**src/rtl/qspi_pkg.sv**
```systemverilog
// rtl/qspi_pkg.sv - shared types and constants for the QSPI line-fill path
package qspi_pkg;

    localparam int QSPI_ADDR_W     = 24;
    localparam int QSPI_LINE_WORDS = 8;
    // Byte offset within a 16-byte line; shared with the QSPI read front-end
    localparam int LINE_OFS_W      = 4;

    typedef enum logic [2:0] {
        ST_IDLE,
        ST_REQ,
        ST_DATA,
        ST_DONE,
        ST_ABORT
    } fill_state_t;

endpackage

```
**src/rtl/qspi_fill_timer.sv**
```systemverilog
// rtl/qspi_fill_timer.sv - stall counter with terminal-count flag for SDRAM waits
module qspi_fill_timer #(
    parameter int TIMEOUT = 255
) (
    input  logic sd_clk,
    input  logic rst,
    input  logic clr,
    input  logic inc,
    output logic expired
);

    localparam int CNT_W = $clog2(TIMEOUT + 1);

    logic [CNT_W-1:0] cnt;

    // Saturates at TIMEOUT so a held count cannot wrap back below the limit
    always_ff @(posedge sd_clk or posedge rst) begin
        if (rst) begin
            cnt <= '0;
        end else if (clr) begin
            cnt <= '0;
        end else if (inc && !expired) begin
            cnt <= cnt + 1'b1;
        end
    end

    assign expired = (cnt == CNT_W'(TIMEOUT));

endmodule

```
**src/rtl/qspi_line_fill_ctrl.sv**
```systemverilog
// rtl/qspi_line_fill_ctrl.sv - fetches 16-byte QSPI lines from SDRAM into the line RAM
module qspi_line_fill_ctrl
    import qspi_pkg::*;
#(
    parameter int ADDR_W     = QSPI_ADDR_W,
    parameter int DATA_W     = 16,
    parameter int LINE_WORDS = QSPI_LINE_WORDS,
    parameter int TIMEOUT    = 255
) (
    input  logic                          sd_clk,
    input  logic                          rst,
    input  logic                          qspi_rd_req,
    input  logic [ADDR_W-1:0]             qspi_rd_addr,
    output logic                          qspi_rd_busy,
    output logic                          fill_done,
    output logic                          line_valid,
    output logic [ADDR_W-1:0]             line_tag,
    output logic                          sdr_rd_req,
    output logic [ADDR_W-1:0]             sdr_rd_addr,
    input  logic                          sdr_rd_ack,
    input  logic                          sdr_rd_valid,
    input  logic [DATA_W-1:0]             sdr_rd_data,
    output logic                          ram_wen,
    output logic [$clog2(LINE_WORDS)-1:0] ram_waddr,
    output logic [DATA_W-1:0]             ram_wdata,
    output logic                          err,
    input  logic                          err_clr
);

    localparam int WI_W = $clog2(LINE_WORDS);

    fill_state_t       state, state_nx;
    logic [ADDR_W-1:0] cur_addr;
    logic [ADDR_W-1:0] pend_addr;
    logic              pend_vld;
    logic [WI_W-1:0]   word_cnt;

    logic              in_fill, beat, last_beat, hit, dup, servicing, pend_wr;
    logic              next_vld, tmr_expired;
    logic [ADDR_W-1:0] next_addr;

    assign in_fill   = (state == ST_REQ) || (state == ST_DATA);
    assign servicing = (state == ST_DONE) || (state == ST_ABORT);
    assign beat      = (state == ST_DATA) && sdr_rd_valid;
    assign last_beat = beat && (word_cnt == WI_W'(LINE_WORDS - 1));

    // Line addresses are 16-byte aligned, so only the line-number bits matter
    assign hit = line_valid &&
                 (qspi_rd_addr[ADDR_W-1:LINE_OFS_W] == line_tag[ADDR_W-1:LINE_OFS_W]);
    assign dup = (qspi_rd_addr[ADDR_W-1:LINE_OFS_W] == cur_addr[ADDR_W-1:LINE_OFS_W]);

    assign pend_wr   = qspi_rd_req && in_fill && !dup;
    // A request landing in DONE/ABORT beats the older pending entry
    assign next_vld  = qspi_rd_req || pend_vld;
    assign next_addr = qspi_rd_req ? qspi_rd_addr : pend_addr;

    qspi_fill_timer #(
        .TIMEOUT (TIMEOUT)
    ) u_timer (
        .sd_clk  (sd_clk),
        .rst     (rst),
        .clr     (!in_fill || (state == ST_REQ && sdr_rd_ack) || beat),
        .inc     (in_fill),
        .expired (tmr_expired)
    );

    always_comb begin
        state_nx     = state;
        qspi_rd_busy = (state != ST_IDLE);
        fill_done    = (state == ST_DONE);
        sdr_rd_req   = (state == ST_REQ);
        sdr_rd_addr  = (state == ST_REQ) ? cur_addr : '0;
        ram_wen      = beat;
        ram_waddr    = beat ? word_cnt : '0;
        ram_wdata    = beat ? sdr_rd_data : '0;
        case (state)
            ST_IDLE: begin
                if (qspi_rd_req && !hit) state_nx = ST_REQ;
            end
            ST_REQ: begin
                if (sdr_rd_ack)       state_nx = ST_DATA;
                else if (tmr_expired) state_nx = ST_ABORT;
            end
            ST_DATA: begin
                if (beat) begin
                    if (last_beat) state_nx = ST_DONE;
                end else if (tmr_expired) begin
                    state_nx = ST_ABORT;
                end
            end
            ST_DONE, ST_ABORT: begin
                state_nx = next_vld ? ST_REQ : ST_IDLE;
            end
            default: state_nx = ST_IDLE;
        endcase
    end

    always_ff @(posedge sd_clk or posedge rst) begin
        if (rst) begin
            state      <= ST_IDLE;
            cur_addr   <= '0;
            pend_addr  <= '0;
            pend_vld   <= 1'b0;
            word_cnt   <= '0;
            line_valid <= 1'b0;
            line_tag   <= '0;
            err        <= 1'b0;
        end else begin
            state <= state_nx;
            case (state)
                ST_IDLE: begin
                    if (qspi_rd_req && !hit) begin
                        cur_addr   <= qspi_rd_addr;
                        line_valid <= 1'b0;
                    end
                end
                ST_REQ: begin
                    if (sdr_rd_ack) word_cnt <= '0;
                end
                ST_DATA: begin
                    if (beat) word_cnt <= word_cnt + 1'b1;
                end
                ST_DONE: begin
                    line_valid <= 1'b1;
                    line_tag   <= cur_addr;
                end
                ST_ABORT: begin
                    line_valid <= 1'b0;
                end
                default: ;
            endcase

            if (servicing) begin
                pend_vld <= 1'b0;
                if (next_vld) cur_addr <= next_addr;
            end else if (pend_wr) begin
                pend_addr <= qspi_rd_addr;
                pend_vld  <= 1'b1;
            end

            if (state == ST_ABORT) err <= 1'b1;
            else if (err_clr)      err <= 1'b0;
        end
    end

endmodule
```
**config.mk**
```make
export PLATFORM = ihp-sg13g2
export DESIGN_NAME = qspi_line_fill_ctrl
export DESIGN_NICKNAME = d
export VERILOG_FILES = /design/src/rtl/qspi_pkg.sv /design/src/rtl/qspi_fill_timer.sv /design/src/rtl/qspi_line_fill_ctrl.sv
export SDC_FILE = /design/constraint.sdc
export NUM_CORES = 1
export LEC_CHECK = 0
export BUFFER_PORTS_ARGS = -buffer_cell sg13g2_buf_1
export CAP_MARGIN = 20
export CORE_ASPECT_RATIO = 1.75
export CORE_UTILIZATION = 25
export CTS_CLUSTER_SIZE = 8
export DETAILED_ROUTE_END_ITERATION = 8
export GPL_TIMING_DRIVEN = 0
export HOLD_SLACK_MARGIN = 0.06
export PLACE_DENSITY_LB_ADDON = 0.12
export SLEW_MARGIN = 40
export SYNTH_ARGS = -nofsm -noshare
export SYNTH_HDL_FRONTEND = slang
export SYNTH_HIERARCHICAL = 1
export SYNTH_SLANG_ARGS = --single-unit
```
**constraint.sdc**
```tcl
create_clock -name sd_clk -period 3.38 [get_ports sd_clk]
set_input_delay 0.676 -clock sd_clk [delete_from_list [all_inputs] [get_ports sd_clk]]
set_output_delay 0.676 -clock sd_clk [all_outputs]
set_load 0.05 [all_outputs]
```
# Yosys cells after proc, flatten, opt, wreduce, memory -nomap -nowiden
# Index checks and enable logic that the tools add are counted.
# word_totals
in_bits	46
latch_bits	0
out_inout_bits	73
n_memories	0
romBits	0
word_cells	79
mem_bits_rw	0
regBits	89
# op_classes
shift	0
bitwise_logic	1
muxes	26
n_reduce_logical	29
mul	0
n_addsub	2
div_mod_pow	0
eq_ne	12
order_cmp	0
# ops
cell	count
24-bit two-way mux	6
20-bit == test	2
3-bit two-way mux	8
16-bit two-way mux	1
8-bit two-way mux	2
3-bit one-hot mux with 4 select lines	1
8-bit by 1-bit adder with 8-bit output, second input constant	1
8-bit == test, second input constant	1
1-bit logical AND	8
2-bit nonzero test	4
3-bit by 2-bit == test with 1-bit output, second input constant	2
3-bit == test, second input constant	2
1-bit two-way mux	6
3-bit one-hot mux with 2 select lines	1
2-bit AND reduction	3
3-bit nonzero test	2
1-bit logical OR	5
1-bit logical NOT	4
2-bit != test, second input constant	2
3-bit by 1-bit adder with 3-bit output, second input constant	1
3-bit by 1-bit == test with 1-bit output, second input constant	1
3-bit logical NOT	1
3-bit != test, second input constant	1
1-bit one-hot mux with 3 select lines	1
other kinds (4)	4

# Logic depth before layout (Yosys ltp)
# Gate-level depths: netlist of the first run.
# logic_depth
ltp_word	8
ltp_mapped	10
mapped_depth_nobuf	7

# Cells and area by module
# The synthesis of the first run kept the hierarchy.
# by_module_without_submodules
mod	area_per_inst_um2	cells_per_inst	instances	seq_area_each_um2
qspi_line_fill_ctrl	7498.7	416	1	3968.1
qspi_fill_timer	767.5	45	1	391.9

# Least setup slack after synthesis of the first run
# Ideal clock, no wire load.
# synth_timing
kind	input to output
start	input sdr_rd_valid
end	output ram_wdata[10]
slack_ps	1219
stages	4
path_buffers	1
arrival_time_ps	1485
t_required_ps	2704
path_cell_list	inv_1 > nor3_1 > buf_1 > and2_1
# synth_between
elab_chain_cells	2
# synth_rtl
element	line_no	text
start: declaration	qspi_line_fill_ctrl.sv:21	input logic sdr_rd_valid,
1-bit logical AND	qspi_line_fill_ctrl.sv:44	assign beat = (state == ST_DATA) && sdr_rd_valid;
via ram_wen	qspi_line_fill_ctrl.sv:23	output logic ram_wen,
16-bit two-way mux	qspi_line_fill_ctrl.sv:75	ram_wdata = beat ? sdr_rd_data : '0;
end: declaration	qspi_line_fill_ctrl.sv:25	output logic [DATA_W-1:0] ram_wdata,
# The timed path passes the listed nets, and every way through them passes these cells.

# Worst setup path in the final report of the first run
# layout_timing
start	input qspi_rd_addr[16]
end	register cur_addr[11]
# layout_between
elab_chain_cells	8
# layout_rtl
element	line_no	text
start: declaration	qspi_line_fill_ctrl.sv:13	input logic [ADDR_W-1:0] qspi_rd_addr,
20-bit == test (*)	qspi_line_fill_ctrl.sv:49	(qspi_rd_addr[ADDR_W-1:LINE_OFS_W] == line_tag[ADDR_W-1:LINE_OFS_W]);
1-bit logical AND (*)	qspi_line_fill_ctrl.sv:48	assign hit = line_valid &&
1-bit logical NOT (*)	qspi_line_fill_ctrl.sv:112	if (qspi_rd_req && !hit) begin
1-bit logical AND (*)	qspi_line_fill_ctrl.sv:112	
24-bit two-way mux (*)	qspi_line_fill_ctrl.sv:112	
24-bit two-way mux (*)	qspi_line_fill_ctrl.sv:110	case (state)
24-bit two-way mux	qspi_line_fill_ctrl.sv:135	if (next_vld) cur_addr <= next_addr;
24-bit two-way mux (*)	qspi_line_fill_ctrl.sv:133	if (servicing) begin
end signal: assignment	qspi_line_fill_ctrl.sv:113	cur_addr <= qspi_rd_addr;
end signal: assignment	qspi_line_fill_ctrl.sv:135	
end: declaration	qspi_line_fill_ctrl.sv:33	logic [ADDR_W-1:0] cur_addr;
# Every way passes the cells marked *; elsewhere a longest branch is shown, timed or not.
# A chain may end at the register's enable or synchronous reset.

==> flow_metrics.tcl, run 1 <==
set metrics [dict create \
    status "finished with violations" \
    violations "fanout limit" \
    syn_area_um2 8270 \
    hold_viol 0 \
    drive_above_1_share_pct 6.12 \
    ys_seq_area_share_pct 52.7 \
    critPathKind "primary input to flop" \
    drt_wl_total_um 23100 \
    power_leakage_nw 1450 \
    wl_per_cell_um 36.3 \
    synthCells 461 \
    numCtsBuffers 17 \
    yosysTopAreaCell "dfrbpq_1" \
    fin_skew_ps 14.2 \
    ctsHoldBuffers 0 \
    placed_cell_area_um2 9370 \
    maxCapViolations 0 \
    maxSlewViolCount 0 \
    peakVddDrop_mv 7.85 \
    synth_top_area_share_pct 52.7 \
    cts_sinks 89 \
    ys_warn_count 4 \
    finalSetupViolCount 0 \
    cp-end-kind "flop" \
    hpwl_um 18900 \
    synth_ff_type "dfrbpq_1" \
    grt_max_degree 17 \
    cts_tree "built" \
    synth_common_cells "89 x dfrbpq_1, 55 x inv_1, 31 x o21ai_1" \
    synth_nets 507 \
    fin_area_um2 10200 \
    start_util_pct 25.4 \
    std_cell_rows 63 \
    clk_latency_ps 300 \
    globalRouteTotalUtil_pct 6.68 \
    die-area_um2 47500 \
    syn_area_per_cell_um2 17.9 \
    worst_hold_path_type "flop to flop" \
    final_nets 678 \
    powerDensity_nw_per_um2 501 \
    tns_ps 0 \
    dr.pass1.iters 4 \
    drtIter0Drc 180 \
    via_count 3855 \
    r2r_start "line_tag[16]$_DFFE_PP0P_" \
    synth_cell_types 33 \
    hold_ws_ps 284 \
    worstPathRequired_ps 3530 \
    critPathLaunch "qspi_rd_addr[16]" \
    synth_seq_cells 89 \
    synth_area_leaders "dfrbpq_1 53%, mux2_1 6.6%, xnor2_1 5.1%" \
    drv_fanout 1 \
    min_from "line_tag[1]$_DFFE_PP0P_" \
    clk_pin_slew_ps 30 \
    finalCritPeriodShare_pct 73.0 \
    clockBufferDepth 2 \
    yosys.cell_count.top_type "dfrbpq_1" \
    cts_root_buf "buf_8" \
    vias_per_cell 6.05 \
    cp-start-kind "primary input" \
    max_freq_mhz 405 \
    antenna_left 0 \
    drc 0 \
    arrival_ps 2620 \
    die_h_um 276 \
    syn2layout_area_growth_pct 22.9 \
    setup_slack_ps 914 \
    grt_pass1_vias 4202 \
    cts.htree.levels 4 \
    worstMarginPinSlew_ps 396 \
    gp_congestion 0.507 \
    numPortBuffers 118 \
    core_area_um2 32600 \
    min_period_ps 2470 \
    rsz0062_at_grt "false" \
    dieWidth_um 172 \
    pre_cts_ws_ps 579 \
    io_pins 119 \
    post_cts.repair.setup_buffers 0 \
    tap_cells 0 \
    antenna_found_initial 0 \
    crit_path_max_fanout 8 \
    slew_headroom_pct 84.2 \
    insertedDiodeCount 0 \
    grt_overflow 0 \
    cts_resized 0 \
    grt_pass1_wl_um 33900 \
]
registers in the layout, summed over array words and instances (netlist names):
register	cells
line_valid	1
state	3
pend_vld	1
word_cnt	3
pend_addr	24
line_tag	24
u_timer/cnt	8
err	1
cur_addr	24
worst paths after layout:
path	endpoint	slack (ps)	depth (start not counted)
max	cur_addr[11]$_DFF_PP0_	910	12
min	line_tag[1]$_DFFE_PP0P_	280	2
max reg2reg	cur_addr[11]$_DFF_PP0_	1200	11
min reg2reg	line_tag[1]$_DFFE_PP0P_	280	2
max in group asynchronous	cur_addr[12]$_DFF_PP0_	2060	5
min in group asynchronous	u_timer/cnt[0]$_DFFE_PP0P_	820	2
logic make-up after synthesis:
logic type | share of synthesized area (%)
AO/OA/AOI/OAI | 9.30
XOR/XNOR | 7.55
buffers and inverters | 7.77
flip-flops | 52.7
multiplexers | 6.83
AND/OR/NAND/NOR | 15.8
layer usage:
metal,routed length [µm],track usage (%),vias to the layer above
Metal1,-,-,1980
Metal2,12600,17.4,1834
Metal3,9820,9.90,41
Metal4,648,0,0
Metal5,0,0,-
layout by cell type, fill, tap and decap left out, types with 5 or more instances in the layout:
cell      netlist  final
o21ai_1        31     31
xor2_1         14     14
nor3_1         23     23
dfrbpq_1       89     89
buf_16          0     16
a21oi_1        13     13
mux2_1         30     30
a221oi_1       20     20
buf_1          14    166
nor2_1         23     23
and2_1         30     30
a22oi_1         6      6
nand2b_1        9      9
nand2_1        22     22
inv_1          55     62
nand3_1         8      8
buf_8           6      7
buf_4           5      5
xnor2_1        29     29
nand4_1         8      8
critical path, stage by stage:
cell and delay, ps:
buf_1 100, xnor2_1 190, nand4_1 250, nor4_2 210
a21o_2 160, buf_8 90, and2_1 100, buf_8 80
buf_1 220, buf_8 140, buf_1 240, a221oi_1 160
power breakdown:
part	switching, mW	internal, mW	total (mW)
registers	0.205	2.06	2.27
clock network	0.350	0.714	1.07
logic	1.16	0.598	1.76
cell type report:
class | count | area, µm²
fillers | 2204 | 22400
flip-flops and latches | 89 | 4360
multi-input cells | 289 | 3260
repair buffers | 152 | 1100
clock buffers | 17 | 749
plain buffers | 28 | 343
inverters | 55 | 299
clock inverters | 7 | 38.1
through the flow:
stage          std cells  power (mW)  util, %
4_1_cts              637        5.15     31.2
3_3_place_gp         579        4.01     28.0
2_1_floorplan        461        3.50        -
6_report             637        5.09     31.2
5_1_grt              637        5.35     31.2
3_5_place_dp         613        4.07     28.8
Note: power is estimated with default switching activity, not from simulation.
==> run 2, diff against run 1 <==
Settings changed: ABC_AREA set to 1.
Clock period 3.38 ns to 2.4 ns, I/O delays scaled along.
==> run 2 against run 1 <==
The flow still finishes with violations (fanout limit). Clock-buffer cell count did not move. Sequential cell count did not move. Global-route usage rose by 0.083 points. Sequential share of layout area fell by 2.7 points. Setup slack got worse by 730 ps. Die area rose by 6.4%. First-iteration DRC count rose by 7.2%. Non-clock buffer count rose by 6. Largest power group unchanged.
==> flow_metrics.tcl, run 2 <==
set metrics [dict create \
    antenna_found_initial 0 \
    cts_resized 0 \
    critical_path_buf_inv_count 6 \
    powerDensity_nw_per_um2 657 \
    p_comb_share_pct 34.7 \
    rsz0062_at_grt "false" \
    syn_area_um2 8900 \
    hpwl_um 20400 \
    io_pins 119 \
    drtIter0Drc 193 \
    globalRouteTotalUtil_pct 6.76 \
    cp_common_cell "buf_1" \
    muxShareOfSynthArea_pct 4.89 \
    ys_warn_count 4 \
    maxCapViolations 0 \
    finalSetupViolCount 0 \
    antenna_left 0 \
    hold_ws_ps 286 \
    wl_metal2_um 13700 \
    fin_util_pct 31.0 \
    critPathSlowestCell "buf_1" \
    synth_nets 655 \
    clk_pin_slew_ps 30 \
    cts_tree "built" \
    synth_ff_type "dfrbpq_1" \
    synthSimpleGateAreaFrac_pct 30.4 \
    final_nets 832 \
    clockBufferDepth 2 \
    core_area_um2 34900 \
    grt_pass1_vias 4756 \
    layout_commonest_cell "buf_1" \
    max_freq_mhz 451 \
    std_cell_rows 65 \
    wl_per_cell_um 31.3 \
    hold_viol 0 \
    worstMarginPinSlew_ps 320 \
    peakVddDrop_mv 25.3 \
    cp-start-kind "flop" \
    arrival_ps 1740 \
    drt_wl_total_um 24800 \
    worst_hold_path_type "flop to flop" \
    reg_top3 "cur_addr: 24 flops, line_tag: 24 flops, pend_addr: 24 flops" \
    wl_metal4_um 590 \
    fin_area_um2 10800 \
    ys_seq_area_share_pct 49.0 \
    mostFrequentLayoutCells "172 x buf_1, 166 x nand2_1, 89 x dfrbpq_1" \
    synth_top_area_share_pct 49.0 \
    synth_seq_cells 89 \
    yosys.cell_count.top_type "nand2_1" \
    dieWidth_um 178 \
    pwr-share-clk_pct 21.1 \
    vias_per_cell 5.73 \
    pwr-share-seq_pct 44.2 \
    crit_path_max_fanout 8 \
    die-area_um2 50500 \
    maxSlewViolCount 0 \
    slew_headroom_pct 87.2 \
    p_int_mw 4.63 \
    ctsHoldBuffers 0 \
    die_h_um 285 \
    grt_pass1_wl_um 36600 \
    power.total_mw 7.11 \
    synth_comb_area_leader "simple AND/OR/NAND/NOR gates" \
    synth_xor_area_share_pct 4.73 \
    synth_area_leaders "dfrbpq_1 49%, nand2_1 14%, nand3_1 6.3%" \
    post_cts.repair.setup_buffers 0 \
    cp-end-kind "output pin" \
    status "finished with violations" \
    finalCritPeriodShare_pct 92.4 \
    power_leakage_nw 1540 \
    syn2layout_area_growth_pct 21.7 \
    cts_sinks 89 \
    clk_latency_ps 300 \
    drive_above_1_share_pct 4.93 \
    grt_overflow 0 \
    numPortBuffers 118 \
    fin_skew_ps 9.47 \
    syn_area_per_cell_um2 14.6 \
    start_util_pct 25.5 \
    cts_root_buf "buf_8" \
    placed_cell_area_um2 10000 \
    tap_cells 0 \
    synth_compound_area_share_pct 3.77 \
    synthCells 609 \
    drc 0 \
    metal3WireLength_um 10500 \
    yosysTopAreaCell "dfrbpq_1" \
    numCtsBuffers 17 \
    critPathKind "flop to output pin" \
    pre_cts_ws_ps 200 \
    violations "fanout limit" \
    critPathLaunch "state[1]$_DFFE_PP0P_" \
    grt_max_degree 17 \
    switchingPower_mw 2.48 \
    worstPathRequired_ps 1920 \
    via_count 4535 \
    min_from "pend_addr[23]$_DFFE_PP0P_" \
    cp_slowest_stage_delay_ps 240 \
    setup_slack_ps 183 \
    insertedDiodeCount 0 \
    crit_chain "inv_1 > nor3_1 > nand2_1 > buf_1 > buf_1 > buf_1 > buf_1 > nor2b_1 > buf_1" \
    r2r_start "state[0]$_DFFE_PP0P_" \
    dr.pass1.iters 4 \
    synth_cell_types 24 \
    cts.htree.levels 4 \
    switching_share_pct 34.9 \
    min_period_ps 2220 \
    synth_common_cells "166 x nand2_1, 89 x dfrbpq_1, 64 x inv_1" \
    drv_fanout 1 \
    critical-path-top-delay-family "buffers and inverters" \
    gp_congestion 0.616 \
]
[run 2: cell count changes in the layout (fill, tap and decap cells not counted), sizes merged, moves of 9 or more]
cell,change
xnor2,-9
nor2,+31
nor2b,+21
and2,-31
a221oi,-19
nand3,+54
nand2,+147
inv,+9
[run 2: final cells by class]
class,count,area [µm²]
clock inverter,7,38.1
fill,2431,24100
timing repair buffer,158,1150
clock buffer,17,749
sequential,89,4360
buffer,28,290
inverter,64,348
multi-input combinational,428,3900
[run 2: worst reg2reg max path, delay by kind of cell (launching register included)]
kind            cells  stage delay [ps]
compound gates      1               60
buf+inv             5              710
flops               1              210
mux                 1              220
simple gates        6              580
[run 2: worst paths after layout]
| path | cells after the start | to | slack, ps |
|---|---|---|---|
| min in group asynchronous | 2 | u_timer/cnt[6]$_DFFE_PP0P_ | 590 |
| setup reg to reg | 13 | cur_addr[1]$_DFF_PP0_ | 490 |
| max in group asynchronous | 5 | cur_addr[21]$_DFF_PP0_ | 1120 |
| setup / recovery | 9 | ram_wdata[14] | 180 |
| hold reg to reg | 2 | pend_addr[23]$_DFFE_PP0P_ | 290 |
| hold / removal | 2 | pend_addr[23]$_DFFE_PP0P_ | 290 |
[run 2: power groups by stage]
| stage | combinational (mW) | clock (mW) | sequential (mW) |
|---|---|---|---|
| final | 2.47 | 1.50 | 3.15 |
| after global routing | 2.74 | 1.58 | 3.21 |
| after CTS | 2.52 | 1.53 | 3.16 |
| after detailed placement | 2.51 | 0 | 3.17 |
| after global placement | 2.40 | 0 | 3.17 |
| after floorplan | 1.46 | 0 | 3.36 |
[run 2: metrics by stage]
step	TNS (ps)	std cells
final	0	791
after global routing	0	791
after CTS	0	791
after detailed placement	0	767
after global placement	-42260	727
after floorplan	0	609
[run 2: routing by layer]
metal / vias to the layer above / track usage, % / part of all wire (%)
Metal1: 2365 / - / -
Metal2: 2105 / 17.7 / 55
Metal3: 65 / 10.1 / 42
Metal4: 0 / 0.00876 / 2.4
Metal5: - / 0 / 0
[run 2: cells by family (layout without fill, tap and decap cells)]
| family | after synthesis | in the layout |
|---|---|---|
| compound gates | 36 | 36 |
| xor+xnor | 29 | 29 |
| flops | 89 | 89 |
| mux | 24 | 24 |
| buf+inv | 92 | 274 |
| simple gates | 339 | 339 |
==> run 3, diff against run 2 <==
Settings changed: PLACE_DENSITY set to 0.48, PLACE_DENSITY_LB_ADDON 0.12 to not set.
==> run 3 against run 2 <==
Setup slack worse by 0.86 ps. Highest routed layer unchanged. Sequential share of layout area about the same. Clock skew is 0.94 ps lower. Critical path type unchanged. Clock power hardly changed. The flow still finishes with violations (fanout limit). First-iteration DRC count decreased by 12%. Core utilization about the same. Hold slack worse by 1.1 ps.
==> flow_metrics.tcl, run 3 (synthesis gave the netlist of run 2 again) <==
set metrics [dict create \
    status "finished with violations" \
    violations "fanout limit" \
    r2r_cells 13 \
    hold_viol 0 \
    crit_path_max_fanout 8 \
    clockBufferDepth 2 \
    metal3_usage_pct 9.75 \
    final_nets 832 \
    drive_above_1_share_pct 5.18 \
    antenna_found_initial 0 \
    power_leakage_nw 1540 \
    cts_tree "built" \
    fin_area_um2 10800 \
    io_pins 119 \
    grt_pass1_vias 4635 \
    insertedDiodeCount 0 \
    r2r_start "state[0]$_DFFE_PP0P_" \
    worst_hold_path_type "flop to flop" \
    max_freq_mhz 451 \
    wl_per_cell_um 31.1 \
    worstPathRequired_ps 1920 \
    hpwl_um 20100 \
    reg_top3 "cur_addr: 24 flops, line_tag: 24 flops, pend_addr: 24 flops" \
    mostFrequentLayoutCells "170 x buf_1, 166 x nand2_1, 89 x dfrbpq_1" \
    critPathLaunch "state[0]$_DFFE_PP0P_" \
    grt_overflow 0 \
    finalCritPeriodShare_pct 92.4 \
    cts_sinks 89 \
    rsz0062_at_grt "false" \
    wl_metal4_um 88 \
    maxSlewViolCount 0 \
    use_metal2_pct 18.0 \
    slew_headroom_pct 86.8 \
    min_period_ps 2220 \
    drt_wl_total_um 24600 \
    fin_util_pct 31.0 \
    start_util_pct 25.5 \
    placed_cell_area_um2 10000 \
    powerDensity_nw_per_um2 658 \
    clk_latency_ps 300 \
    drtIter0Drc 169 \
    dr.pass1.iters 4 \
    die-area_um2 50500 \
    numCtsBuffers 17 \
    clk_pin_slew_ps 30 \
    pre_cts_ws_ps 189 \
    arrival_ps 1740 \
    cp-start-kind "flop" \
    fin_skew_ps 8.52 \
    dp.cells 767 \
    globalRouteTotalUtil_pct 6.73 \
    syn2layout_area_growth_pct 21.8 \
    metal3WireLength_um 10100 \
    hold_depth 2 \
    setup_slack_ps 182 \
    tns_ps 0 \
    use_metal4_pct 0 \
    antenna_left 0 \
    busiest_layer "Metal2" \
    vias_per_cell 5.52 \
    std_cell_rows 65 \
    gp_congestion 0.574 \
    tap_cells 0 \
    finalSetupViolCount 0 \
    grt_pass1_wl_um 35900 \
    post_cts.repair.setup_buffers 0 \
    fillers 2413 \
    min_from "pend_addr[7]$_DFFE_PP0P_" \
    die_h_um 285 \
    layout.cells.non_filler 791 \
    rr_endpoint "cur_addr[17]$_DFF_PP0_" \
    layout_commonest_cell "buf_1" \
    maxCapViolations 0 \
    worstHoldEndpoint "pend_addr[7]$_DFFE_PP0P_" \
    critPathKind "flop to output pin" \
    numPortBuffers 118 \
    grt_max_degree 17 \
    wl_metal2_um 14400 \
    cts.htree.levels 4 \
    via_count 4369 \
    peakVddDrop_mv 7.47 \
    r2r_slack_ps 480 \
    cts_root_buf "buf_8" \
    cp-end-kind "output pin" \
    core_area_um2 34900 \
    drc 0 \
    worstMarginPinSlew_ps 332 \
    drv_fanout 1 \
    dieWidth_um 178 \
]
==> run 3: cell count changes in the layout (fill, tap and decap cells not counted) <==
cell | before | now
buf_1 | 172 | 170
buf_2 | 6 | 8
==> run 3: cell type report <==
cell class                      instances  area [µm²]  area share, %
Timing Repair Buffer                  158        1150           10.6
Buffer                                 28         290           2.68
Multi-Input combinational cell        428        3900           36.0
Clock inverter                          7        38.1          0.352
Clock buffer                           17         749           6.92
Inverter                               64         348           3.22
Sequential cell                        89        4360           40.2
==> run 3: repair_timing <==
| action | in CTS | in global routing |
|---|---|---|
| endpoints found under the setup margin | 0 | 2 |
| resized for setup | 0 | 2 |
| hold buffers | 0 | 0 |
==> run 3: worst max path at each step <==
stage | to | cells past startpoint
floorplan | cur_addr[0]$_DFF_PP0_ | 1
global placement | line_tag[5]$_DFFE_PP0P_ | 2
detailed placement | cur_addr[10]$_DFF_PP0_ | 13
CTS | sdr_rd_addr[21] | 8
global route | ram_wdata[11] | 9
finish | sdr_rd_addr[21] | 8
==> run 3: power by group <==
group	switching (mW)	internal [mW]
Clock	0.506	1.01
Combinational	1.72	0.753
Sequential	0.274	2.87
==> run 3: layer usage <==
layer   vias up  share of wire (%)
Metal4        0               0.36
Metal1     2359                  -
Metal2     1985                 58
Metal3       25                 41
Metal5        -                  0
==> run 3: through the flow <==
step                hold slack, ps  power (mW)
floorplan                      262        4.82
global placement               276        5.58
detailed placement             279        5.67
CTS                            287        7.20
global route                   298        7.52
finish                         285        7.13
==> run 3: worst max-delay path, stage by stage (launching register included) <==
cell      delay [ps]
dfrbpq_1         200
nor2b_2          120
nand2_1           50
buf_2             80
buf_1            180
buf_1            180
buf_1            230
nor2_1           190
buf_2            200
